### config.mk
export PLATFORM = asap7
export DESIGN_NAME = mul_seq_ctrl
export DESIGN_NICKNAME = d
export VERILOG_FILES = /design/src/rtl/mul_seq_ctrl_pkg.sv /design/src/rtl/mul_seq_ctrl_rca.sv /design/src/rtl/mul_seq_ctrl.sv
export SDC_FILE = /design/constraint.sdc
export NUM_CORES = 1
export LEC_CHECK = 0
export BUFFER_PORTS_ARGS = -buffer_cell BUFx2_ASAP7_75t_R
export CAP_MARGIN = 20
export CELL_PAD_IN_SITES_DETAIL_PLACEMENT = 1
export CELL_PAD_IN_SITES_GLOBAL_PLACEMENT = 2
export CORE_ASPECT_RATIO = 1.5
export CORE_MARGIN = 1
export CORE_UTILIZATION = 37
export CORNER = TC
export DETAILED_ROUTE_END_ITERATION = 8
export PLACE_DENSITY_LB_ADDON = 0.3
export SETUP_SLACK_MARGIN = 10.0
export SLEW_MARGIN = 10
export SYNTH_ARGS = -nofsm -noshare
export SYNTH_HDL_FRONTEND = slang
export SYNTH_HIERARCHICAL = 1
export SYNTH_MINIMUM_KEEP_SIZE = 0
export SYNTH_SLANG_ARGS = --single-unit
export TNS_END_PERCENT = 30
### constraint.sdc
# times in ps, capacitances in fF
create_clock -name clk -period 1640 [get_ports clk]
set_input_delay 246 -clock clk [delete_from_list [all_inputs] [get_ports clk]]
set_output_delay 246 -clock clk [all_outputs]
set_load 1 [all_outputs]
### src/rtl/mul_seq_ctrl_pkg.sv
// Shared widths, FSM encodings and the full-adder cell
// for the sequential shift-add multiplier.
package mul_seq_ctrl_pkg;

    localparam int DATA_BUS_WIDTH = 32;
    localparam int MUL_CNT_W      = 5;

    localparam logic [1:0] MUL_IDLE = 2'd0;
    localparam logic [1:0] MUL_BUSY = 2'd1;
    localparam logic [1:0] MUL_DONE = 2'd2;

    // Returns {carry_out, sum} of one full-adder cell.
    function automatic logic [1:0] full_adder(
        input logic a,
        input logic b,
        input logic ci
    );
        logic s;
        logic co;
        s  = a ^ b ^ ci;
        co = (a & b) | (ci & (a ^ b));
        return {co, s};
    endfunction

endpackage

### src/rtl/mul_seq_ctrl_rca.sv
// W-bit ripple-carry adder built from a chain of
// full-adder cells; the multiplier's only adder.
module rca
    import mul_seq_ctrl_pkg::*;
#(
    parameter int W = DATA_BUS_WIDTH
) (
    input  logic [W-1:0] a_i,
    input  logic [W-1:0] b_i,
    input  logic         cin_i,
    output logic [W-1:0] sum_o,
    output logic         cout_o
);

    always_comb begin
        logic       c;
        logic [1:0] r;
        c     = cin_i;
        r     = '0;
        sum_o = '0;
        for (int i = 0; i < W; i++) begin
            r        = full_adder(a_i[i], b_i[i], c);
            sum_o[i] = r[0];
            c        = r[1];
        end
        cout_o = c;
    end

endmodule

### src/rtl/mul_seq_ctrl.sv
// Sequential shift-add multiplier for the EX stage:
// one adder iteration per cycle, start/busy/valid handshake.
module mul_seq_ctrl
    import mul_seq_ctrl_pkg::*;
#(
    parameter int WIDTH = DATA_BUS_WIDTH,
    parameter int CNT_W = MUL_CNT_W
) (
    input  logic             clk,
    input  logic             rst,
    input  logic             flush,
    input  logic             start,
    input  logic             sign_mode,
    input  logic [WIDTH-1:0] op1,
    input  logic [WIDTH-1:0] op2,
    output logic             busy,
    output logic             out_valid,
    output logic [WIDTH-1:0] result_hi,
    output logic [WIDTH-1:0] result_lo
);

    localparam int PW = 2 * WIDTH;

    logic [1:0]       state_q, state_d;
    logic [CNT_W-1:0] cnt_q, cnt_d;
    logic [WIDTH-1:0] mcand_q, mcand_d;
    logic [WIDTH-1:0] acc_hi_q, acc_hi_d;
    logic [WIDTH-1:0] acc_lo_q, acc_lo_d;
    logic             neg_q, neg_d;
    logic [WIDTH-1:0] res_hi_q, res_hi_d;
    logic [WIDTH-1:0] res_lo_q, res_lo_d;

    logic [WIDTH-1:0] op1_mag;
    logic [WIDTH-1:0] op2_mag;
    logic [WIDTH-1:0] addend;
    logic [WIDTH-1:0] sum;
    logic             acc_c;
    logic [PW-1:0]    acc_nxt;
    logic [PW-1:0]    prod;

    // -2^(W-1) maps to 2^(W-1), which fits unsigned W bits.
    assign op1_mag = (sign_mode && op1[WIDTH-1])
                   ? (~op1 + WIDTH'(1)) : op1;
    assign op2_mag = (sign_mode && op2[WIDTH-1])
                   ? (~op2 + WIDTH'(1)) : op2;

    assign addend = acc_lo_q[0] ? mcand_q : '0;

    rca #(
        .W(WIDTH)
    ) u_rca (
        .a_i   (acc_hi_q),
        .b_i   (addend),
        .cin_i (1'b0),
        .sum_o (sum),
        .cout_o(acc_c)
    );

    // {acc_c, sum, acc_lo} >> 1: the carry lands in the top bit.
    assign acc_nxt = {acc_c, sum, acc_lo_q[WIDTH-1:1]};
    assign prod    = neg_q ? (~acc_nxt + PW'(1)) : acc_nxt;

    always_comb begin
        state_d  = state_q;
        cnt_d    = cnt_q;
        mcand_d  = mcand_q;
        acc_hi_d = acc_hi_q;
        acc_lo_d = acc_lo_q;
        neg_d    = neg_q;
        res_hi_d = res_hi_q;
        res_lo_d = res_lo_q;
        unique case (state_q)
            MUL_IDLE: begin
                if (start) begin
                    mcand_d  = op1_mag;
                    acc_lo_d = op2_mag;
                    acc_hi_d = '0;
                    cnt_d    = '0;
                    neg_d    = sign_mode
                             & (op1[WIDTH-1] ^ op2[WIDTH-1]);
                    state_d  = MUL_BUSY;
                end
            end
            MUL_BUSY: begin
                acc_hi_d = acc_nxt[PW-1:WIDTH];
                acc_lo_d = acc_nxt[WIDTH-1:0];
                cnt_d    = cnt_q + CNT_W'(1);
                if (cnt_q == CNT_W'(WIDTH - 1)) begin
                    res_hi_d = prod[PW-1:WIDTH];
                    res_lo_d = prod[WIDTH-1:0];
                    state_d  = MUL_DONE;
                end
            end
            MUL_DONE: begin
                state_d = MUL_IDLE;
            end
            default: begin
                state_d = MUL_IDLE;
            end
        endcase
        // Abort beats everything, including a same-cycle start.
        if (flush) begin
            state_d  = MUL_IDLE;
            cnt_d    = '0;
            mcand_d  = mcand_q;
            acc_hi_d = acc_hi_q;
            acc_lo_d = acc_lo_q;
            neg_d    = neg_q;
            res_hi_d = res_hi_q;
            res_lo_d = res_lo_q;
        end
    end

    always_ff @(posedge clk or posedge rst) begin
        if (rst) begin
            state_q  <= MUL_IDLE;
            cnt_q    <= '0;
            mcand_q  <= '0;
            acc_hi_q <= '0;
            acc_lo_q <= '0;
            neg_q    <= 1'b0;
            res_hi_q <= '0;
            res_lo_q <= '0;
        end else begin
            state_q  <= state_d;
            cnt_q    <= cnt_d;
            mcand_q  <= mcand_d;
            acc_hi_q <= acc_hi_d;
            acc_lo_q <= acc_lo_d;
            neg_q    <= neg_d;
            res_hi_q <= res_hi_d;
            res_lo_q <= res_lo_d;
        end
    end

    assign busy      = (state_q != MUL_IDLE);
    assign out_valid = (state_q == MUL_DONE);
    assign result_hi = res_hi_q;
    assign result_lo = res_lo_q;

endmodule

# Word-level counts from Yosys, hierarchy flattened
# Index checks and enable logic that the tools add are counted.
# word_totals
inputBits	69
ff_bits	168
word_cells	207
# classes
n_eq_ne	6
bitwise_logic	163
n_reduce_logical	11
add_sub_neg	4
mux	15
# ops
operator	n
$mux 32	5
$pmux 32 s2	2
$add 32x1->32 const B	2
$add 64x1->64 const B	1
$and 1x1->1	64
$mux 64	1
$not 32->32	2
$not 64->64	1
$xor 1x1->1	64
$or 1x1->1	31
$mux 5	2
$pmux 5 s2	1
$reduce_and 3->1	3
$mux 2	3
$ne 3x3->1 const B	2
$add 5x1->5 const B	1
$eq 5x5->1 const B	1
$pmux 2 s2	1
$reduce_and 2->1	2
$reduce_bool 2->1	2
$reduce_bool 3->1	1
$eq 2x1->1 const B	1
$eq 2x2->1 const B	1
$logic_and 1x1->1	2
3 further kinds	3

# Longest topological paths before layout
# Gate-level depths: netlist of run 1.
# logic_depth
depth_word	67
mapped_depth	71

# Cells and area by module
# Netlist of run 1, hierarchy kept.
# modules_own_cells
module	seq_area_each_um2	area_per_inst_um2	cells_per_inst	n_inst
mul_seq_ctrl	63.685	179.903	1326	1
rca	0.000	11.197	96	1

# Least setup slack after synthesis of run 1
# Ideal clock, no wire load.
# synth_path
path_kind	reg-to-reg
from	register acc_lo_q[0]
to	register res_hi_q[31] (netlist: result_hi[31])
setup_slack_ps	45.7
arrival_ps	1573.8
path_buffers	1
path_stages_with_launch	72
period_less_slack_ps	1594.3
path_cell_list	DFFASRHQNx1 > BUFx2 > NOR2x1 > FAx1 > INVx3 > FAx1 > INVx3 > FAx1 > INVx3 > FAx1 > INVx3 > FAx1 > INVx3 > FAx1 > INVx3 > FAx1 > INVx3 > FAx1 > (+36 left out) > INVx3 > FAx1 > INVx3 > FAx1 > INVx3 > FAx1 > INVx3 > FAx1 > INVx3 > FAx1 > INVx3 > FAx1 > INVx3 > OR4x1 > NOR2x1 > OR4x1 > OA21x2 > AND3x1
# synth_lines
element	line_no	rtl
start, declared	mul_seq_ctrl.sv:28	logic [WIDTH-1:0] acc_lo_q, acc_lo_d;
start signal, assigned	mul_seq_ctrl.sv:129	acc_lo_q <= acc_lo_d;
$mux 32	mul_seq_ctrl.sv:47	assign addend = acc_lo_q[0] ? mcand_q : '0;
net addend[0]	mul_seq_ctrl.sv:35	logic [WIDTH-1:0] addend;
$and 1x1->1 (2 in series)	mul_seq_ctrl_pkg.sv:21	co = (a & b) | (ci & (a ^ b));
$or 1x1->1	mul_seq_ctrl_pkg.sv:21	
$and 1x1->1	mul_seq_ctrl_pkg.sv:21	
$or 1x1->1	mul_seq_ctrl_pkg.sv:21	
$and 1x1->1	mul_seq_ctrl_pkg.sv:21	
$or 1x1->1	mul_seq_ctrl_pkg.sv:21	
(+51 left out)	n/a	
$or 1x1->1	mul_seq_ctrl_pkg.sv:21	
$and 1x1->1	mul_seq_ctrl_pkg.sv:21	
$or 1x1->1	mul_seq_ctrl_pkg.sv:21	
$xor 1x1->1	mul_seq_ctrl_pkg.sv:20	s = a ^ b ^ ci;
net sum[31]	mul_seq_ctrl.sv:36	logic [WIDTH-1:0] sum;
$not 64->64	mul_seq_ctrl.sv:61	assign prod = neg_q ? (~acc_nxt + PW'(1)) : acc_nxt;
$add 64x1->64	mul_seq_ctrl.sv:61	
$mux 64	mul_seq_ctrl.sv:61	
end signal, assigned	mul_seq_ctrl.sv:131	res_hi_q <= res_hi_d;
end, declared	mul_seq_ctrl.sv:30	logic [WIDTH-1:0] res_hi_q, res_hi_d;
# The timed path passes the listed nets, and every way through them passes these cells.
# A chain may end at the register's enable or synchronous reset.

# Final worst setup path of run 1
# Ends and elaborated chain as after synthesis.

==> impl_metrics.yaml, run 1 <==
synth:
  yosys.area.top_type: "DFFASRHQNx1"
  synth_area_leaders: "DFFASRHQNx1 33%, OR3x1 3.8%, AO21x1 3.6%, OA21x2 3.5%, FAx1 3.4%"
  postSynthAreaPerCell_sq_um: 0.134
  synthTopCellsByCount: "168 x DFFASRHQNx1, 149 x INVx1, 82 x OR3x1"
  ys.flop_type: "DFFASRHQNx1"
  synth_area_sq_um: 191
  yosysUniqueCellTypes: 41
  synth.most_common_cell: "DFFASRHQNx1"
  ys_warn_count: 33
  ys_seq_elements: 168
  async_reset_ff_share_pct: 100
  synth_cells: 1422
  yosysSeqAreaShare_pct: 33.3
  synth_top_area_share_pct: 33.3
final_layout:
  fin_area_sq_um: 215
  num_antenna_cells: 0
  area_growth_pct: 12.4
  final_nets: 1748
  drive_gt1_share_pct: 32.2
  fin_util_pct: 42.1
  n_fill_cell: 3207
grt:
  grt_max_degree: 110
  grt-ovfl-total: 0
  grt_util_all_layers_pct: 9.19
  grt_pass1_wl_mm: 7.27
  grt_pass1_vias: 12800
route:
  routed_wl_mm: 4.67
  drtIter0Drc: 333
  avgRoutedWirePerCell_microns: 2.50
  drc: 0
  postRouteAntennaNets: 0
  first_pass_iters: 6
  num_vias: 13900
  via_per_inst: 7.44
place:
  gp_congestion: 0.583
  placed_area_sq_um: 206
  port-buffer-count: 134
  post-dp-hpwl_mm: 3.47
critical_path:
  path_max_fanout: 3
  cp.arrival_ps: 1697
  required_ps: 1698
  start_kind: "register"
  slowest_delay_ps: 69
  slowest_stage: "DFFASRHQNx1"
  crit_type: "reg2reg"
  critPathCaptureType: "register"
floorplan:
  coreArea_sq_um: 510
  row_count: 102
  initial_core_util_pct: 37.5
  die_area_sq_um: 613
  fp.dieH_microns: 29.8
  num_io_pins: 135
  fp.dieW_microns: 20.6
timing:
  drv_slew: 0
  finalSetupViolCount: 0
  max_freq_ghz: 0.610
  maxSlewHeadroom_pct: 26.4
  timing.hold.ws_ps: 56.6
  rsz0062_at_grt: "yes"
  final-hold-violation-count: 0
  fin_worst_skew_ps: 8.43
  min_period_ps: 1639
  post-route-period-util_pct: 99.9
  tightest_slew_ps: 236
min_path:
  hold_path_class: "reg2reg"
status:
  status: "completed"
power:
  pwr-share-clk_pct: 23.7
  ir_drop_v: 0.00124
  switching_power_uw: 277
  p_seq_share_pct: 25.5
  p_sw_share_pct: 47.3
  powerDensity_mw_per_mm2: 2730
  p_leak_nw: 150
  power.share.combinational_pct: 50.8
  internal-power_uw: 309
cts:
  cts-root-buf: "BUFx8"
  tritoncts: "done"
  htreeDepth: 4
  path_clk_slew_ps: 17
  numCtsBuffers: 17
  insertion_delay_ps: 82
  clock_path_buffers: 2
  cts_num_sinks: 168
flow_run:
  drv_cap: 0
## power by group through the flow
stage | sequential (mW) | combinational, mW | clock [mW]
after floorplan | 0.144 | 0.277 | 0
after global placement | 0.151 | 0.293 | 0
after detailed placement | 0.152 | 0.296 | 0
after CTS | 0.150 | 0.297 | 0.141
after global routing | 0.151 | 0.312 | 0.144
final | 0.150 | 0.298 | 0.139
## registers in the layout, indices dropped and copies added (netlist names)
| name | flops |
|---|---|
| acc_hi_q | 32 |
| acc_lo_q | 32 |
| mcand_q | 32 |
| result_hi | 32 |
| result_lo | 32 |
| cnt_q | 5 |
| state_q | 2 |
| neg_q | 1 |
## cell usage in the layout, fill, tap and decap left out, types with 4 or more instances in the layout
cell type    synthesis  final
NOR3x1              15     15
BUFx2               81    135
BUFx3               15      7
AO31x2              16     16
OR5x1               18     18
INVx8                0      4
NAND2x1             54     54
DFFASRHQNx1        168    168
OAI21x1             30     30
AND2x2              51     51
FAx1                32     32
NAND3x1             10     10
INVx3               64     65
AO21x1              78     78
AND4x1              43     43
OA31x2              17     17
OA211x2             31     31
NOR2x1              66     66
AOI21x1             27     27
AOI221x1             8      8
BUFx16f              0     16
INVx1              149    147
OR4x2                4      4
AND3x1              50     50
XNOR2x2             32     32
OR4x1               52     52
AND5x1              13     13
OR2x2               33     33
AO32x1              35     35
OR3x1               82     82
XOR2x2              35     35
TIEHIx1              1    168
AOI211x1            22     22
OA21x2              65     65
## area by class of cell
type | count | area, sq um | area share, %
clock buffer | 19 | 5.58 | 2.60
inverter | 213 | 11.2 | 5.24
tap | 204 | 5.95 | 2.77
multi-input combinational | 931 | 107 | 49.9
tie | 169 | 7.39 | 3.44
timing repair buffer | 147 | 11.6 | 5.38
clock inverter | 13 | 2.16 | 1.00
sequential | 168 | 63.7 | 29.7
## cells by family (layout without fill, tap and decap cells)
| family | count (synthesis) | count (layout) | share of synthesized area [%] |
|---|---|---|---|
| adder cells (fa/ha/maj) | 32 | 32 | 3.42 |
| flip-flops | 168 | 168 | 33.3 |
| buffers and inverters | 321 | 392 | 10.6 |
| XOR/XNOR | 67 | 67 | 5.62 |
| other | 2 | 169 | 0.0458 |
| AO/OA/AOI/OAI | 339 | 339 | 22.2 |
| AND/OR/NAND/NOR | 493 | 493 | 24.8 |
## per-layer routing
layer  routed length, microns  track usage (%)  up-vias
M6                          0                0        0
M7                          0                0        -
M1                          -                -     5146
M2                       1980             22.7     8055
M3                       2270             18.2      601
M5                         95             1.92        2
M4                        320             2.15       68
## final timing paths
path	endpoint	startpoint	cells after the start	slack, ps
min in group asynchronous	result_hi[18]$_DFFE_PP0P_	rst	2	186
hold / removal	cnt_q[4]$_DFFE_PP0P_	cnt_q[4]$_DFFE_PP0P_	1	57
max in group asynchronous	acc_lo_q[9]$_DFFE_PP0P_	rst	4	1257
hold reg to reg	cnt_q[4]$_DFFE_PP0P_	cnt_q[4]$_DFFE_PP0P_	1	57
setup / recovery	result_hi[31]$_DFFE_PP0P_	acc_lo_q[0]$_DFFE_PP0P_	70	1
setup reg to reg	result_hi[31]$_DFFE_PP0P_	acc_lo_q[0]$_DFFE_PP0P_	70	1
## critical path, delay by kind of cell, from the launching register on
| kind | cells | cell delay [ps] |
|---|---|---|
| compound gates | 1 | 25 |
| fa+ha+maj | 32 | 1004 |
| simple gates | 5 | 115 |
| buf+inv | 32 | 396 |
| flops | 1 | 69 |
## stage by stage
step	total power [mW]	worst slack (ps)	instances	setup TNS (ps)
2_1_floorplan	0.421	45.7	1589	0
3_3_place_gp	0.444	14.9	1829	0
3_5_place_dp	0.447	-7.39	1829	-14.0
4_1_cts	0.587	-8.07	1863	-15.6
5_1_grt	0.608	-74.6	1864	-153
6_report	0.586	1.22	1864	0
## repair_timing
item,in CTS,in global routing
setup endpoints to repair,2,4
cloned,1,0
hold buffers,0,0
gates resized for setup,2,0
setup buffers,1,0
pin swaps,2,4
Power figures use the tool's default switching activity.
==> inputs of run 2 (changes only) <==
Settings changed: CORE_UTILIZATION 37 to 26, PLACE_DENSITY set to 0.57, PLACE_DENSITY_LB_ADDON 0.3 to not set, TNS_END_PERCENT 30 to 50.
==> run 2 against run 1 <==
Wire length rose by 12%. Die area rose by 39%. Clock power barely moved. Combinational power rose by 1%. First-iteration DRC count fell by 26%. Global-route usage fell by 1.7 points. Sequential cell count did not move. Power rose by 0.75%. Critical endpoint unchanged. Largest cell class unchanged.
==> impl_metrics.yaml, run 2 (same netlist as run 1, synthesis figures left out) <==
timing:
  worst_slack_ps: 4.04
  timing.hold.ws_ps: 57.7
  fin_worst_skew_ps: 7.97
  rsz0062_at_grt: "yes"
  finalSetupViolCount: 0
  post-route-period-util_pct: 99.8
  min_period_ps: 1636
  max_freq_ghz: 0.611
  final-hold-violation-count: 0
  tightest_slew_ps: 244
  drv_slew: 0
  tns_ps: 0
  maxSlewHeadroom_pct: 23.8
power:
  switching_power_uw: 279
  p_sw_share_pct: 47.1
  power.share.combinational_pct: 51.2
  pwr-share-clk_pct: 23.5
  p_seq_share_pct: 25.3
  p_leak_nw: 150
  powerDensity_mw_per_mm2: 2730
  internal-power_uw: 312
  ir_drop_v: 0.000933
final_layout:
  num_antenna_cells: 0
  area_growth_pct: 13.1
  fin_area_sq_um: 216
  multi_input_area_sq_um: 107
  ff_latch_area_sq_um: 63.7
  layout_common_cells: "168 x DFFASRHQNx1, 168 x TIEHIx1, 147 x INVx1"
  n_fill_cell: 3940
  instances_no_fill: 1909
  drive_gt1_share_pct: 32.4
  final_nets: 1753
place:
  post-dp-hpwl_mm: 3.94
  gp_congestion: 0.547
  port-buffer-count: 134
  placed_area_sq_um: 208
  dp.cells: 1871
  post-place-ws_ps: -7.82
route:
  routed_wl_mm: 5.23
  drtIter0Drc: 245
  route.m3.wl_mm: 2.55
  routed.top_layer: "M5"
  drt-m2-wl_mm: 2.32
  avgRoutedWirePerCell_microns: 2.74
  via_per_inst: 7.22
  drc: 0
  num_vias: 13800
  dr_wl_m4_microns: 293
  first_pass_iters: 4
  postRouteAntennaNets: 0
grt:
  grt_max_degree: 81
  grt_util_all_layers_pct: 7.49
  grt-ovfl-total: 0
  grt_pass1_wl_mm: 7.92
  grt_pass1_vias: 13000
cts:
  htreeDepth: 4
  hold_buffers: 0
  numCtsBuffers: 17
  cts-root-buf: "BUFx8"
  insertion_delay_ps: 84
  tritoncts: "done"
  path_clk_slew_ps: 16
  cts_num_sinks: 168
  clock_path_buffers: 2
critical_path:
  path_max_fanout: 2
  start_kind: "register"
  r2r_start: "acc_lo_q[0]$_DFFE_PP0P_"
  crit_type: "reg2reg"
  slowest_stage: "FAx1"
  cp.arrival_ps: 1697
  timing.critical_path.from: "acc_lo_q[0]$_DFFE_PP0P_"
  required_ps: 1701
  slowest_delay_ps: 62
  critPathCaptureType: "register"
floorplan:
  coreArea_sq_um: 728
  row_count: 122
  num_io_pins: 135
  fp.dieH_microns: 35.2
  fp.dieW_microns: 24.1
  die_area_sq_um: 850
  initial_core_util_pct: 26.3
min_path:
  hold_path_class: "reg2reg"
  hold_start: "cnt_q[4]$_DFFE_PP0P_"
flow_run:
  drv_cap: 0
status:
  status: "completed"
[run 2: cell count changes in the layout (fill, tap and decap cells not counted), moves of 2 or more]
cell          previous run  this run
INVx8                    4         0
INVx3                   65        67
BUFx3                    7        14
CKINVDCx6p67             0         2
[run 2: cell type report]
| cell class | count | share of cell area [%] |
|---|---|---|
| clock buffer | 19 | 2.64 |
| clock inverter | 13 | 1.01 |
| inverter | 213 | 5.20 |
| multi-input combinational | 931 | 49.6 |
| sequential | 168 | 29.5 |
| tap | 244 | 3.29 |
| tie | 169 | 3.42 |
| timing repair buffer | 152 | 5.36 |
[run 2: routing by layer]
| metal | global-route usage [%] | vias up |
|---|---|---|
| M1 | - | 5156 |
| M5 | 1.41 | 0 |
| M4 | 2.00 | 65 |
| M2 | 18.1 | 8096 |
| M3 | 15.0 | 470 |
| M6 | 0 | 0 |
| M7 | 0 | - |
[run 2: what timing repair did]
| action | 4_1_cts | 5_1_grt |
|---|---|---|
| pin swaps | 4 | 4 |
| setup endpoints to repair | 2 | 4 |
| gates cloned | 1 | 0 |
| setup buffers | 1 | 4 |
| gates resized for setup | 2 | 1 |
[run 2: stage by stage]
| stage | utilization (%) | total power [mW] |
|---|---|---|
| 6_report | 29.7 | 0.591 |
| 3_3_place_gp | 28.5 | 0.450 |
| 2_1_floorplan | - | 0.421 |
| 4_1_cts | 29.7 | 0.593 |
| 3_5_place_dp | 28.5 | 0.452 |
| 5_1_grt | 29.7 | 0.618 |
[run 2: critical path: cells and delay by family, from the launching register on]
kind	cells	cell delay [ps]
AOI/OAI and AO/OA	1	25
adders and majority gates	32	1007
buffers and inverters	32	394
DFF	1	61
and+or+nand+nor	5	119
[run 2: worst paths after layout]
check                      cells after the start  slack (ps)                   endpoint
setup / recovery                              70           4  result_hi[31]$_DFFE_PP0P_
hold / removal                                 1          58       cnt_q[4]$_DFFE_PP0P_
setup reg to reg                              70           4  result_hi[31]$_DFFE_PP0P_
hold reg to reg                                1          58       cnt_q[4]$_DFFE_PP0P_
max in group asynchronous                      3        1275    acc_hi_q[1]$_DFFE_PP0P_
min in group asynchronous                      2         180  result_hi[18]$_DFFE_PP0P_
[run 2: power by group through the flow]
stage	sequential, mW	clock (mW)	combinational (mW)
after floorplan	0.144	0	0.277
after global placement	0.152	0	0.298
after detailed placement	0.152	0	0.300
after CTS	0.150	0.142	0.301
after global routing	0.151	0.146	0.320
final	0.150	0.139	0.302
==> inputs of run 3 (changes only) <==
Settings changed: CTS_BUF_LIST set to BUFx4_ASAP7_75t_R.
==> run 3 against run 2 <==
Critical path depth unchanged. Cell area down 1.8%. Sequential power about the same. Die area unchanged. Sequential cell count unchanged. Register-to-register slack about the same. Non-clock buffer count unchanged. Wire length up 0.17%. Clock skew down 0.39 ps. Global-route usage about the same. Critical path type unchanged. Largest power group unchanged.
==> impl_metrics.yaml, run 3 (same netlist as run 1, synthesis figures left out) <==
route:
  via_per_inst: 7.27
  num_vias: 13900
  routed_wl_mm: 5.24
  avgRoutedWirePerCell_microns: 2.74
  first_pass_iters: 4
  drc: 0
  postRouteAntennaNets: 0
  drtIter0Drc: 230
timing:
  min_period_ps: 1636
  tightest_slew_ps: 243
  maxSlewHeadroom_pct: 24.1
  timing.hold.ws_ps: 56.7
  fin_worst_skew_ps: 7.57
  post-route-period-util_pct: 99.7
  max_freq_ghz: 0.611
  finalSetupViolCount: 0
  drv_slew: 0
  final-hold-violation-count: 0
  rsz0062_at_grt: "yes"
power:
  power.share.combinational_pct: 57.5
  p_sw_share_pct: 51.3
  p_leak_nw: 143
  p_seq_share_pct: 28.2
  pwr-share-clk_pct: 14.3
  powerDensity_mw_per_mm2: 2480
  switching_power_uw: 270
  internal-power_uw: 256
  ir_drop_v: 0.000722
final_layout:
  final_nets: 1753
  layout_common_cells: "168 x DFFASRHQNx1, 168 x TIEHIx1, 147 x INVx1"
  fin_util_pct: 29.2
  num_antenna_cells: 0
  instances_no_fill: 1909
  area_growth_pct: 11.1
  drive_gt1_share_pct: 32.4
  fin_area_sq_um: 212
floorplan:
  num_io_pins: 135
  fp.dieH_microns: 35.2
  fp.dieW_microns: 24.1
  row_count: 122
  die_area_sq_um: 850
  coreArea_sq_um: 728
  initial_core_util_pct: 26.3
grt:
  grt_pass1_vias: 13000
  grt_util_all_layers_pct: 7.49
  grt_pass1_wl_mm: 7.91
  grt-ovfl-total: 0
  grt_max_degree: 81
critical_path:
  path_max_fanout: 2
  slowest_stage: "DFFASRHQNx1"
  critPathCaptureType: "register"
  cp.arrival_ps: 1702
  slowest_delay_ps: 66
  required_ps: 1706
  reg2reg_to: "result_hi[31]$_DFFE_PP0P_"
  start_kind: "register"
  ff2ff_path_depth: 70
  timing.critical_path.from: "acc_lo_q[0]$_DFFE_PP0P_"
  r2r_start: "acc_lo_q[0]$_DFFE_PP0P_"
  endpoint: "result_hi[31]$_DFFE_PP0P_"
  crit_type: "reg2reg"
  r2r_setup_slack_ps: 4
place:
  post-dp-hpwl_mm: 3.94
  dp.cells: 1871
  gp_congestion: 0.547
  placed_area_sq_um: 208
  port-buffer-count: 134
cts:
  numCtsBuffers: 17
  hold_buffers: 0
  path_clk_slew_ps: 32
  cts-root-buf: "BUFx4"
  clock_path_buffers: 2
  htreeDepth: 4
  tritoncts: "done"
  cts_num_sinks: 168
  insertion_delay_ps: 85
min_path:
  hold_start: "cnt_q[4]$_DFFE_PP0P_"
  hold_path_class: "reg2reg"
status:
  status: "completed"
flow_run:
  drv_cap: 0
==> run 3: cell types whose count changed in the layout (fill, tap and decap cells not counted) <==
cell	previous run	this run
BUFx10	3	1
BUFx16f	16	0
BUFx4	1	18
BUFx8	1	0
INVx2	1	3
==> run 3: what timing repair did <==
action / 4_1_cts / 5_1_grt
resized for setup: 2 / 1
cloned: 1 / 0
pin swaps: 4 / 4
setup endpoints to repair: 2 / 4
endpoints found under the hold margin: 0 / 0
setup buffers: 1 / 4
==> run 3: cell type report <==
class	count	area, sq um
clock buffer	17	1.74
clock inverter	15	2.29
fill	3956	515
inverter	213	11.2
multi-input combinational	931	107
sequential	168	63.7
tap	244	7.12
tie	169	7.39
timing repair buffer	152	11.6
==> run 3: per-layer routing <==
| layer | up-vias | track usage, % | routed length [microns] |
|---|---|---|---|
| M1 | 5156 | - | - |
| M2 | 8210 | 18.1 | 2330 |
| M3 | 455 | 15.0 | 2550 |
| M4 | 55 | 1.98 | 285 |
| M5 | 0 | 1.37 | 74 |
| M6 | 0 | 0 | 0 |
| M7 | - | 0 | 0 |
==> run 3: power by group through the flow <==
stage | Combinational (mW) | Sequential, mW | Clock [mW]
after floorplan | 0.277 | 0.144 | 0
after global placement | 0.298 | 0.152 | 0
after detailed placement | 0.300 | 0.152 | 0
after CTS | 0.301 | 0.149 | 0.0777
after global routing | 0.320 | 0.150 | 0.0815
final | 0.302 | 0.148 | 0.0750
==> run 3: stage by stage <==
step / worst slack, ps / power [mW] / setup TNS [ps]
after floorplan: 45.7 / 0.421 / 0
after global placement: 10.4 / 0.450 / 0
after detailed placement: -7.82 / 0.452 / -14.7
after CTS: -7.14 / 0.528 / -10.9
after global routing: -87.1 / 0.552 / -191
final: 4.11 / 0.526 / 0
==> run 3: how the worst min path moves through the flow <==
stage	endpoint	slack [ps]	cells past startpoint
3_5_place_dp	cnt_q[4]$_DFFE_PP0P_	58	1
6_report	cnt_q[4]$_DFFE_PP0P_	57	1
4_1_cts	cnt_q[4]$_DFFE_PP0P_	57	1
2_1_floorplan	cnt_q[4]$_DFFE_PP0P_	55	1
5_1_grt	cnt_q[4]$_DFFE_PP0P_	58	1
3_3_place_gp	cnt_q[4]$_DFFE_PP0P_	57	1
==> run 3: critical path: cells and delay by family, from the launching register on <==
family | cells | cell delay (ps)
flops | 1 | 66
buf+inv | 32 | 394
simple gates | 5 | 118
fa+ha+maj | 32 | 1007
compound gates | 1 | 25
